**config.mk**
```make
export PLATFORM = asap7
export DESIGN_NAME = uart_tx_arbiter
export DESIGN_NICKNAME = d
export VERILOG_FILES = /design/src/rtl/uart_pkg.sv /design/src/rtl/uart_tx_arbiter_rr_pick.sv /design/src/rtl/uart_tx_arbiter.sv
export SDC_FILE = /design/constraint.sdc
export NUM_CORES = 1
export LEC_CHECK = 0
export ABC_AREA = 1
export BUFFER_PORTS_ARGS = -buffer_cell BUFx2_ASAP7_75t_R
export CAP_MARGIN = 20
export CELL_PAD_IN_SITES_DETAIL_PLACEMENT = 2
export CELL_PAD_IN_SITES_GLOBAL_PLACEMENT = 2
export CORE_MARGIN = 1
export CORE_UTILIZATION = 38
export CORNER = TC
export DETAILED_ROUTE_END_ITERATION = 16
export GPL_TIMING_DRIVEN = 1
export PLACE_DENSITY_LB_ADDON = 0.05
export SLEW_MARGIN = 20
export SYNTH_ARGS = -nofsm -noshare
export SYNTH_HDL_FRONTEND = slang
export SYNTH_SLANG_ARGS = --single-unit
export TNS_END_PERCENT = 100
```
**constraint.sdc**
```tcl
# times in ps, capacitances in fF
create_clock -name clk -period 430 [get_ports clk]
set_clock_uncertainty 10 [all_clocks]
set_input_delay 21.5 -clock clk [delete_from_list [all_inputs] [get_ports clk]]
set_output_delay 21.5 -clock clk [all_outputs]
set_load 5 [all_outputs]
```
**src/rtl/uart_pkg.sv**
```systemverilog
// rtl/uart_pkg.sv - shared UART constants, arbiter state encoding and helpers
package uart_pkg;

  localparam int DATA_BITS_DEF = 8;

  localparam logic [2:0] ST_IDLE_ENC    = 3'd0;
  localparam logic [2:0] ST_LOAD_ENC    = 3'd1;
  localparam logic [2:0] ST_LAUNCH_ENC  = 3'd2;
  localparam logic [2:0] ST_WAIT_HI_ENC = 3'd3;
  localparam logic [2:0] ST_WAIT_LO_ENC = 3'd4;

  typedef enum logic [2:0] {
    ST_IDLE    = ST_IDLE_ENC,
    ST_LOAD    = ST_LOAD_ENC,
    ST_LAUNCH  = ST_LAUNCH_ENC,
    ST_WAIT_HI = ST_WAIT_HI_ENC,
    ST_WAIT_LO = ST_WAIT_LO_ENC
  } arb_state_e;

  // Index width that never collapses to zero bits for a single requester.
  function automatic int clog2_min1(input int n);
    return (n <= 1) ? 1 : $clog2(n);
  endfunction

endpackage

```
**src/rtl/uart_tx_arbiter_rr_pick.sv**
```systemverilog
// rtl/uart_tx_arbiter_rr_pick.sv - round-robin pick: rotate, priority-encode, rotate back
module rr_pick
  import uart_pkg::*;
#(
  parameter int N_REQ = 4,
  localparam int IDX_W = clog2_min1(N_REQ)
) (
  input  logic [N_REQ-1:0] req,
  input  logic [IDX_W-1:0] ptr,
  output logic [IDX_W-1:0] idx,
  output logic             any
);

  logic [2*N_REQ-1:0] dbl;
  logic [N_REQ-1:0]   rot;
  logic [IDX_W-1:0]   off;
  logic [IDX_W:0]     sum;

  always_comb begin
    dbl = {req, req} >> ptr;
    rot = dbl[N_REQ-1:0];
    off = '0;
    // Descending scan so the lowest rotated position (closest to ptr) wins.
    for (int i = N_REQ - 1; i >= 0; i--) begin
      if (rot[i]) begin
        off = IDX_W'(i);
      end
    end
    sum = {1'b0, ptr} + {1'b0, off};
    if (sum >= (IDX_W + 1)'(N_REQ)) begin
      sum = sum - (IDX_W + 1)'(N_REQ);
    end
    idx = sum[IDX_W-1:0];
    any = |req;
  end

endmodule

```
**src/rtl/uart_tx_arbiter.sv**
```systemverilog
// rtl/uart_tx_arbiter.sv - packet-locked round-robin arbiter feeding one UART transmitter
module uart_tx_arbiter
  import uart_pkg::*;
#(
  parameter int N_REQ     = 4,
  parameter int DATA_BITS = DATA_BITS_DEF,
  parameter int STALL_TO  = 4096
) (
  input  logic                          clk,
  input  logic                          rst,
  input  logic [N_REQ-1:0]              s_tvalid,
  input  logic [N_REQ*DATA_BITS-1:0]    s_tdata,
  input  logic [N_REQ-1:0]              s_tlast,
  output logic [N_REQ-1:0]              s_tready,
  output logic [DATA_BITS-1:0]          tx_data,
  output logic                          tx_start,
  input  logic                          tx_busy,
  output logic [clog2_min1(N_REQ)-1:0]  grant_id,
  output logic                          grant_vld,
  output logic                          stall_err
);

  localparam int IDX_W = clog2_min1(N_REQ);
  localparam int CNT_W = clog2_min1(STALL_TO);

  arb_state_e           state_q, state_d;
  logic [IDX_W-1:0]     rr_ptr_q, rr_ptr_d;
  logic [IDX_W-1:0]     owner_q, owner_d;
  logic                 grant_vld_q, grant_vld_d;
  logic [DATA_BITS-1:0] tx_data_q, tx_data_d;
  logic                 last_q, last_d;
  logic                 tx_start_q, tx_start_d;
  logic                 stall_err_q, stall_err_d;
  logic [CNT_W-1:0]     stall_cnt_q, stall_cnt_d;

  logic [IDX_W-1:0]     pick_idx;
  logic                 pick_any;
  logic                 own_valid;
  logic                 own_last;
  logic [DATA_BITS-1:0] own_data;
  logic [IDX_W-1:0]     owner_inc;

  rr_pick #(
    .N_REQ (N_REQ)
  ) u_rr_pick (
    .req (s_tvalid),
    .ptr (rr_ptr_q),
    .idx (pick_idx),
    .any (pick_any)
  );

  // Only the owner's lane is ever looked at, so other sources cannot steer s_tready.
  assign own_valid = s_tvalid[owner_q];
  assign own_last  = s_tlast[owner_q];
  assign own_data  = s_tdata[owner_q*DATA_BITS +: DATA_BITS];
  assign owner_inc = (owner_q == IDX_W'(N_REQ - 1)) ? '0 : owner_q + 1'b1;

  always_comb begin
    s_tready = '0;
    if (state_q == ST_LOAD && own_valid) begin
      s_tready[owner_q] = 1'b1;
    end
  end

  always_comb begin
    state_d     = state_q;
    rr_ptr_d    = rr_ptr_q;
    owner_d     = owner_q;
    grant_vld_d = grant_vld_q;
    tx_data_d   = tx_data_q;
    last_d      = last_q;
    tx_start_d  = 1'b0;
    stall_err_d = 1'b0;
    stall_cnt_d = stall_cnt_q;
    case (state_q)
      ST_IDLE: begin
        if (pick_any) begin
          owner_d     = pick_idx;
          grant_vld_d = 1'b1;
          stall_cnt_d = '0;
          state_d     = ST_LOAD;
        end
      end
      ST_LOAD: begin
        if (own_valid) begin
          tx_data_d   = own_data;
          last_d      = own_last;
          stall_cnt_d = '0;
          state_d     = ST_LAUNCH;
        end else if (stall_cnt_q == CNT_W'(STALL_TO - 1)) begin
          stall_err_d = 1'b1;
          grant_vld_d = 1'b0;
          rr_ptr_d    = owner_inc;
          stall_cnt_d = '0;
          state_d     = ST_IDLE;
        end else begin
          stall_cnt_d = stall_cnt_q + 1'b1;
        end
      end
      ST_LAUNCH: begin
        if (!tx_busy) begin
          tx_start_d = 1'b1;
          state_d    = ST_WAIT_HI;
        end
      end
      ST_WAIT_HI: begin
        if (tx_busy) begin
          state_d = ST_WAIT_LO;
        end
      end
      ST_WAIT_LO: begin
        if (!tx_busy) begin
          if (last_q) begin
            grant_vld_d = 1'b0;
            rr_ptr_d    = owner_inc;
            state_d     = ST_IDLE;
          end else begin
            state_d = ST_LOAD;
          end
        end
      end
      default: begin
        state_d = ST_IDLE;
      end
    endcase
  end

  always_ff @(posedge clk or posedge rst) begin
    if (rst) begin
      state_q     <= ST_IDLE;
      rr_ptr_q    <= '0;
      owner_q     <= '0;
      grant_vld_q <= 1'b0;
      tx_data_q   <= '0;
      last_q      <= 1'b0;
      tx_start_q  <= 1'b0;
      stall_err_q <= 1'b0;
      stall_cnt_q <= '0;
    end else begin
      state_q     <= state_d;
      rr_ptr_q    <= rr_ptr_d;
      owner_q     <= owner_d;
      grant_vld_q <= grant_vld_d;
      tx_data_q   <= tx_data_d;
      last_q      <= last_d;
      tx_start_q  <= tx_start_d;
      stall_err_q <= stall_err_d;
      stall_cnt_q <= stall_cnt_d;
    end
  end

  assign tx_data   = tx_data_q;
  assign tx_start  = tx_start_q;
  assign grant_id  = owner_q;
  assign grant_vld = grant_vld_q;
  assign stall_err = stall_err_q;

endmodule
```
==> results of run 1 <==
-- worst paths after layout --
| path | to | slack, ps | cells past startpoint |
|---|---|---|---|
| worst min-delay path | tx_start | 5 | 4 |
| max in group asynchronous | state_q[2] | 373 | 4 |
| min in group asynchronous | stall_cnt_q[2] | 5 | 4 |
| worst max-delay path | s_tready[1] | 19 | 8 |
| worst min register to register | grant_vld | 45 | 1 |
| worst max register to register | tx_data[2] | 90 | 8 |
-- flip-flops by register name (all words and copies together), names as in the netlist, 2 cells and up --
signal / flops
rr_ptr_q: 2
stall_cnt_q: 12
grant_id: 2
tx_data: 8
state_q: 3
-- metal layers --
| layer | track usage, % | up-vias | routed length [um] |
|---|---|---|---|
| M1 | - | 1021 | - |
| M2 | 19.0 | 1441 | 367 |
| M3 | 15.2 | 105 | 360 |
| M4 | 2.12 | 30 | 58 |
| M5 | 1.92 | 0 | 27 |
| M6 | 0 | 0 | 0 |
| M7 | 0 | - | 0 |
-- through the flow --
| stage | hold WS [ps] | setup WS (ps) |
|---|---|---|
| CTS | 3.82 | 13.7 |
| finish | 5.25 | 18.8 |
| global route | 2.30 | 0.309 |
| floorplan | 31.3 | 136 |
| global placement | 46.8 | 82.0 |
| detailed placement | 47.7 | 79.8 |
-- power by group --
part           internal (mW)  switching, mW
Sequential             0.105         0.0259
Clock                 0.0238         0.0329
Combinational          0.154          0.230
-- final cells by class --
cell class / count / area, um2 / area share, %
Multi-Input combinational cell: 179 / 19.5 / 46.0
Sequential cell: 31 / 11.8 / 27.7
Timing Repair Buffer: 66 / 4.88 / 11.5
Inverter: 43 / 2.11 / 4.98
Tap cell: 70 / 2.04 / 4.81
Tie cell: 31 / 1.36 / 3.20
Clock buffer: 6 / 0.569 / 1.34
Clock inverter: 2 / 0.175 / 0.413
-- repair_timing --
item | in CTS | in global routing
setup endpoints to repair | 0 | 0
hold buffers | 2 | 0
hold endpoints to repair | 32 | 0
-- synth_stat cells --
master        n
NOR3x1        3
AO22x1       18
INVx8         1
AND4x1        2
OR3x1         4
AOI22x1       2
AO21x2        7
DFFASRHQNx1  31
BUFx12f       1
NOR2x1       23
AND2x4        2
AND3x1        3
OR4x1         2
AO21x1       10
AND3x4        2
BUFx6f        4
AND2x2       14
NOR2x2        1
TIEHIx1       1
INVx2         3
AND3x2        6
NAND2x2       7
NAND3x1       3
AOI21x1      11
OAI22x1       2
OA21x2       11
BUFx2         4
INVx1        37
NAND2x1      24
XOR2x2        5
INVx4         2
OAI21x1      17
-- kinds of logic after synthesis --
| logic type | Yosys count |
|---|---|
| buffers and inverters | 52 |
| other | 1 |
| AOI/OAI and AO/OA | 78 |
| xor gates and xnor gates | 5 |
| DFF | 31 |
| and+or+nand+nor | 96 |
-- tightest hold or removal path: cells and delay by family --
kind / cells / cell delay [ps]
buffers and inverters: 3 / 41
and+or+nand+nor: 1 / 24
==> flow_summary.json, run 1 <==
{
  "cp_data_required_time_ps": 399,
  "hold_start": "tx_busy",
  "grt_pass1_vias": 2664,
  "synth_fa_ha_area_share_pct": 0,
  "synth_comb_area_leader": "simple AND/OR/NAND/NOR gates",
  "root_buffer": "BUFx2",
  "drtIter0Drc": 51,
  "grt_pass1_wl_um": 1330,
  "synthCells": 263,
  "endpoint_kind": "output port",
  "power.density_nw_per_um2": 13500,
  "status": "completed",
  "setup-tns-final_ps": 0,
  "die-area_um2": 133,
  "postCtsSetupBuffers": 0,
  "fmax_mhz": 2430,
  "synthTopCellsByArea": "DFFASRHQNx1 34%, AO22x1 6.8%, NAND2x1 6.1%",
  "fin_crit_ps": 411,
  "grt_overflow_total": 0,
  "fp.dieH_um": 11.5,
  "antenna_left": 0,
  "ir_drop_uv": 2990,
  "path_clk_slew_ps": 34,
  "finalPower_uw": 572,
  "row_count": 35,
  "final_cell_mix": "66 x BUFx2, 37 x INVx1, 31 x DFFASRHQNx1, 31 x TIEHIx1, 24 x NAND2x1",
  "remaining_drc_errors": 0,
  "synth_seq_cells": 31,
  "filler_cell_count": 651,
  "grt_max_degree": 32,
  "seq_area_frac_synth_pct": 34.0,
  "hold_viol": 0,
  "crit_type": "reg -> out",
  "syn2layout_area_growth_pct": 22.7,
  "clock_latency_ps": 53,
  "core_um2": 89.8,
  "min_path_type": "in -> reg",
  "cpMaxStageDelayCell": "DFFASRHQNx1",
  "final_area_um2": 42.4,
  "avgSynthCellArea_um2": 0.131,
  "r2r-start": "grant_id[0]",
  "drv_cap": 0,
  "vias_per_cell": 6.07,
  "clock_path_buffers": 2,
  "yosys.area.top_type": "DFFASRHQNx1",
  "slew_headroom_pct": 68.5,
  "wl_um": 814,
  "synth.distinct_cells": 32,
  "cp_max_fo": 14,
  "max_stage_delay_ps": 105,
  "setup_viol": 0,
  "htreeDepth": 2,
  "cp-startpoint": "grant_id[0]",
  "die_w_um": 11.5,
  "cts_sinks": 31,
  "vias": 2597,
  "cts_tree": "done",
  "pin_count": 60,
  "synth_compound_gate_area_share_pct": 25.8,
  "dp.cells": 418,
  "cts_made_buffers": 5,
  "synth_warnings": 1,
  "synth_simple_gate_area_share_pct": 28.3,
  "final_cells": 428,
  "antenna_cells": 0,
  "io_buffers": 59,
  "rsz0062_at_grt": "no",
  "synth_top_area_share_pct": 34.0,
  "cts_resized": 0,
  "postLayoutCoreUtil_pct": 47.2,
  "synth-xor-area-share_pct": 2.32,
  "leakage_nw": 29.3,
  "track_usage_pct": 7.84,
  "crit_arrival_ps": 380,
  "start_kind": "flip-flop",
  "place_area_um2": 41.5,
  "fin_crit_sh_pct": 95.6,
  "dp_hpwl_um": 642,
  "critPathBufInv": 3,
  "nNetsFinal": 400,
  "crit_family": "flip-flops",
  "firstDrtPassIters": 2,
  "synthesis.area_um2": 34.6,
  "final_common_cell": "BUFx2",
  "worstMarginPinSlew_ps": 101,
  "initial_core_util_pct": 38.5,
  "path_cells": "INVx8, NOR2x2, NAND2x2, AND2x4, AO21x2, INVx2, AND2x2, BUFx2",
  "place_congestion": 0.540,
  "drive_above_1_share_pct": 37.7,
  "routedWlPerCell_um": 1.90,
  "drv_slew": 0
}
No activity file was read; power rests on OpenSTA's default activity.
==> inputs of run 2 (changes only) <==
--- a/config.mk
+++ b/config.mk
@@ -15,6 +15,7 @@
 export CORNER = TC
 export DETAILED_ROUTE_END_ITERATION = 16
 export GPL_TIMING_DRIVEN = 1
+export MAX_ROUTING_LAYER = M5
 export PLACE_DENSITY_LB_ADDON = 0.05
 export SLEW_MARGIN = 20
 export SYNTH_ARGS = -nofsm -noshare
==> run 2 against run 1 <==
Against the previous run: maximum frequency is 0.17% lower; sequential share of layout area stayed put; utilization stayed put; first-iteration DRC count is 9.8% higher; clock power hardly changed; final area stayed put; register-to-register slack hardly changed; setup slack worse by 0.68 ps; combinational power hardly changed; sequential power hardly changed; via count is 0.27% lower.
==> flow_summary.json, run 2 (synthesized netlist as in run 1, its figures left out) <==
{
  "status": "completed",
  "cts_sinks": 31,
  "drv_slew": 0,
  "crit_arrival_ps": 380,
  "final_common_cell": "BUFx2",
  "antenna_cells": 0,
  "initial_core_util_pct": 38.5,
  "row_count": 35,
  "regArea_um2": 11.8,
  "slew_headroom_pct": 68.2,
  "fin_crit_sh_pct": 95.8,
  "vias_per_cell": 6.05,
  "rrSetupSlack_ps": 90,
  "place_congestion": 0.540,
  "grt_max_degree": 32,
  "drv_cap": 0,
  "dp_hpwl_um": 633,
  "postLayoutCoreUtil_pct": 47.2,
  "fmax_mhz": 2430,
  "remaining_drc_errors": 0,
  "cp-startpoint": "grant_id[0]",
  "clock_latency_ps": 53,
  "htreeDepth": 2,
  "grt_pass1_vias": 2636,
  "fin_crit_ps": 412,
  "hold_viol": 0,
  "grt_pass1_wl_um": 1310,
  "core_um2": 89.8,
  "drive_above_1_share_pct": 37.7,
  "firstDrtPassIters": 2,
  "setup-tns-final_ps": 0,
  "die-area_um2": 133,
  "cts_made_buffers": 5,
  "setup_viol": 0,
  "cp_data_required_time_ps": 399,
  "endpoint_kind": "output port",
  "power.density_nw_per_um2": 13500,
  "track_usage_pct": 10.0,
  "final_cell_mix": "66 x BUFx2, 37 x INVx1, 31 x DFFASRHQNx1, 31 x TIEHIx1, 24 x NAND2x1",
  "r2r_end": "tx_data[2]",
  "min_path_type": "in -> async",
  "filler_cell_count": 652,
  "leakage_nw": 29.3,
  "rsz0062_at_grt": "no",
  "cp_max_fo": 14,
  "worstMarginPinSlew_ps": 102,
  "cts_resized": 0,
  "routedWlPerCell_um": 1.86,
  "fp.dieH_um": 11.5,
  "ir_drop_uv": 3450,
  "path_clk_slew_ps": 35,
  "cts_tree": "done",
  "wl_um": 797,
  "r2r-start": "grant_id[0]",
  "die_w_um": 11.5,
  "pin_count": 60,
  "r2r_cells": 8,
  "final_cells": 428,
  "largest_reg_flops": 12,
  "dp.cells": 418,
  "syn2layout_area_growth_pct": 22.7,
  "root_buffer": "BUFx2",
  "crit_type": "reg -> out",
  "vias": 2590,
  "antenna_left": 0,
  "grt_overflow_total": 0,
  "drtIter0Drc": 56,
  "multi_input_area_um2": 19.5,
  "start_kind": "flip-flop",
  "top_register": "stall_cnt_q",
  "clock_path_buffers": 2,
  "io_buffers": 59,
  "nNetsFinal": 400
}
==> run 2: cell counts in the layout (fill, tap and decap cells not counted) <==
Identical to the previous run, type by type.
==> run 2: worst max-delay path, stage by stage (launching register included) <==
cell	delay (ps)
DFFASRHQNx1	105
AND2x2	54
AOI22x1	24
AO21x2	48
INVx2	36
AND2x2	31
BUFx2	27
==> run 2: metal layers <==
metal / global-route usage, % / vias to the layer above / routed length, um
M2: 18.5 / 1420 / 355
M5: 2.14 / 0 / 30
M4: 2.06 / 31 / 56
M7: - / - / 0
M1: - / 1021 / -
M3: 14.8 / 118 / 354
M6: - / 0 / 0
==> run 2: power by group <==
group | leakage (nW) | internal (mW) | switching (mW)
clock | 0.853 | 0.0238 | 0.0328
combinational | 23.6 | 0.154 | 0.230
sequential | 4.87 | 0.105 | 0.0257
total | 29.3 | 0.283 | 0.288
==> run 2: what timing repair did <==
item                      4_1_cts  5_1_grt
hold buffers                    2        0
setup buffers                   0        0
hold endpoints to repair       32        0
==> run 2: per-stage QoR <==
stage	hold WS [ps]	setup WS (ps)	power (mW)	cell area [um2]
floorplan	31.3	136	0.474	35.9
global placement	46.8	82.0	0.516	41.5
detailed placement	47.6	80.2	0.519	41.5
CTS	3.33	13.4	0.578	42.4
global route	3.12	0.655	0.599	42.4
finish	4.45	18.1	0.571	42.4
==> run 2: how the worst max path moves through the flow <==
stage	to	slack, ps	cells after the start
after floorplan	stall_cnt_q[6]	136	9
after global placement	s_tready[0]	82	6
after detailed placement	s_tready[1]	80	6
after CTS	s_tready[1]	13	6
after global routing	s_tready[1]	0.7	8
final	s_tready[1]	18	6
==> run 2: final cells by class <==
cell class / count / share of cell area [%]
Inverter: 43 / 4.98
Multi-Input combinational cell: 179 / 46.0
Timing Repair Buffer: 66 / 11.5
Sequential cell: 31 / 27.7
Tie cell: 31 / 3.20
Tap cell: 70 / 4.81
Clock buffer: 6 / 1.34
Clock inverter: 2 / 0.413
==> inputs of run 3 (changes only) <==
--- a/config.mk
+++ b/config.mk
@@ -5,13 +5,13 @@
 export SDC_FILE = /design/constraint.sdc
 export NUM_CORES = 1
 export LEC_CHECK = 0
-export ABC_AREA = 1
+export ABC_AREA = 0
 export BUFFER_PORTS_ARGS = -buffer_cell BUFx2_ASAP7_75t_R
 export CAP_MARGIN = 20
 export CELL_PAD_IN_SITES_DETAIL_PLACEMENT = 2
 export CELL_PAD_IN_SITES_GLOBAL_PLACEMENT = 2
 export CORE_MARGIN = 1
-export CORE_UTILIZATION = 38
+export CORE_UTILIZATION = 34
 export CORNER = TC
 export DETAILED_ROUTE_END_ITERATION = 16
 export GPL_TIMING_DRIVEN = 1
==> constraint.sdc (replaced) <==
# times in ps, capacitances in fF
create_clock -name clk -period 450 [get_ports clk]
set_clock_uncertainty 10 [all_clocks]
set_input_delay 45 -clock clk [delete_from_list [all_inputs] [get_ports clk]]
set_output_delay 45 -clock clk [all_outputs]
set_load 5 [all_outputs]
==> run 3 against run 2 <==
Against the previous run: cell count is 5.8% lower; clock power is 2% lower; sequential power is 3% higher; via count is 6.3% lower; critical path type unchanged.
==> flow_summary.json, run 3 <==
{
  "status": "completed",
  "root_buffer": "BUFx2",
  "hold_viol": 0,
  "setup_ws_ps": 21.6,
  "core_um2": 89.8,
  "fp.dieH_um": 11.6,
  "synthTopCellsByArea": "DFFASRHQNx1 38%, OA211x2 8.2%, NAND2x1 7.9%",
  "initial_core_util_pct": 34.7,
  "final_cell_mix": "64 x BUFx2, 45 x INVx1, 31 x DFFASRHQNx1, 31 x TIEHIx1, 28 x NAND2x1",
  "nNetsFinal": 376,
  "yosysMostFrequentCell": "INVx1",
  "fin_crit_ps": 428,
  "start_kind": "flip-flop",
  "setup_viol": 0,
  "cp_max_fo": 14,
  "firstDrtPassIters": 4,
  "die-area_um2": 134,
  "fin_crit_sh_pct": 95.2,
  "cts_sinks": 31,
  "syn2layout_area_growth_pct": 24.4,
  "fmax_mhz": 2330,
  "min_path_type": "in -> reg",
  "avgSynthCellArea_um2": 0.128,
  "antenna_left": 0,
  "grt_overflow_total": 0,
  "clock_latency_ps": 50,
  "worstMarginPinSlew_ps": 108,
  "remaining_drc_errors": 0,
  "dp.cells": 396,
  "crit_type": "reg -> out",
  "dp_hpwl_um": 569,
  "largest_reg_flops": 12,
  "antenna_cells": 0,
  "slew_headroom_pct": 66.3,
  "final_common_cell": "BUFx2",
  "p_int_uw": 256,
  "crit_arrival_ps": 373,
  "top_register": "stall_cnt_q",
  "cts_tree": "done",
  "holdBufCountCts": 0,
  "postCtsSetupBuffers": 0,
  "cts_resized": 0,
  "synth.distinct_cells": 30,
  "drtIter0Drc": 59,
  "finalPower_uw": 478,
  "io_buffers": 59,
  "power.switching_uw": 222,
  "multi_input_area_um2": 16.2,
  "wl_um": 720,
  "swShare_pct": 46.5,
  "row_count": 35,
  "final_area_um2": 38.8,
  "yosys-top-cells-count": "45 x INVx1, 31 x DFFASRHQNx1, 28 x NAND2x1",
  "ir_drop_uv": 2530,
  "track_usage_pct": 8.83,
  "die_w_um": 11.6,
  "synthFlopType": "DFFASRHQNx1",
  "grt_pass1_wl_um": 1180,
  "drv_slew": 0,
  "path_clk_slew_ps": 29,
  "yosys.area.top_type": "DFFASRHQNx1",
  "power.density_nw_per_um2": 12300,
  "rsz0062_at_grt": "no",
  "comb_power_share_pct": 60.1,
  "vias": 2427,
  "place_area_um2": 38.0,
  "clockPowerShare_pct": 11.6,
  "seq_power_share_pct": 28.3,
  "grt_pass1_vias": 2542,
  "drive_above_1_share_pct": 36.3,
  "place_ws_ps": 80.7,
  "seq_area_frac_synth_pct": 37.7,
  "cts_made_buffers": 5,
  "setup-tns-final_ps": 0,
  "endpoint_kind": "output port",
  "drv_cap": 0,
  "place_congestion": 0.570,
  "htreeDepth": 2,
  "clock_path_buffers": 2,
  "vias_per_cell": 6.02,
  "async_flop_share_pct": 100,
  "synthesis.area_um2": 31.2,
  "leakage_nw": 25.6,
  "regArea_um2": 11.8,
  "synth_warnings": 1,
  "pin_count": 60,
  "filler_cell_count": 612,
  "cp_data_required_time_ps": 395,
  "synth_top_area_share_pct": 37.7,
  "routedWlPerCell_um": 1.79,
  "synth_seq_cells": 31,
  "synthCells": 244,
  "final_cells": 403,
  "grt_max_degree": 39
}
==> run 3: changes by cell type after synthesis, moves of 8 or more <==
cell / previous run / this run
AND3x1: 3 / 13
AO22x1: 18 / 3
INVx1: 37 / 45
NOR2x1: 23 / 3
OA211x2: 0 / 22
OR3x1: 4 / 16
==> run 3: cell type report <==
class	instances	area share, %
clock buffers	7	1.92
inverters	46	5.34
multi-input cells	155	41.7
flip-flops and latches	31	30.3
well taps	70	5.27
tie cells	31	3.50
repair buffers	63	12.0
==> run 3: power groups by stage <==
| stage | Combinational [mW] | Clock, mW | Sequential, mW |
|---|---|---|---|
| after CTS | 0.291 | 0.0559 | 0.135 |
| final | 0.287 | 0.0554 | 0.135 |
| after global placement | 0.289 | 0 | 0.137 |
| after detailed placement | 0.290 | 0 | 0.137 |
| after global routing | 0.304 | 0.0578 | 0.138 |
| after floorplan | 0.259 | 0 | 0.128 |
==> run 3: kinds of logic after synthesis <==
logic type / count (synthesis) / share of synthesized area (%)
flip-flops: 31 / 37.7
XOR/XNOR: 3 / 1.54
AND/OR/NAND/NOR: 85 / 24.9
buffers and inverters: 57 / 10.3
other: 1 / 0.140
AO/OA/AOI/OAI: 67 / 25.4
==> run 3: final timing paths <==
check	start	to	slack, ps	depth (start not counted)
max	grant_id[1]	s_tready[2]	22	6
min	tx_busy	state_q[2]	3	2
max reg2reg	state_q[0]	stall_cnt_q[4]	115	5
min reg2reg	tx_data[3]	tx_data[3]	45	1
max in group asynchronous	rst	tx_data[4]	387	3
min in group asynchronous	rst	stall_cnt_q[4]	16	3
==> run 3: worst max-delay path: stages (launching register included) <==
cell and delay [ps]:
DFFASRHQNx1 90, NAND2x1 15, OA211x2 41, OR4x1 76, INVx5 37, AND3x2 33, BUFx2 27
==> run 3: per-layer routing <==
layer	global-route usage (%)	wire length, um	vias up
M7	-	0	-
M6	-	0	0
M5	2.46	29	0
M4	2.68	52	28
M3	13.2	332	109
M2	14.9	306	1315
M1	-	-	975
==> run 3: per-stage QoR <==
step,util (%),hold WS (ps)
detailed placement,42.3,47.1
global route,43.2,0.759
finish,43.2,3.02
floorplan,-,37.9
CTS,43.2,1.54
global placement,42.3,46.1
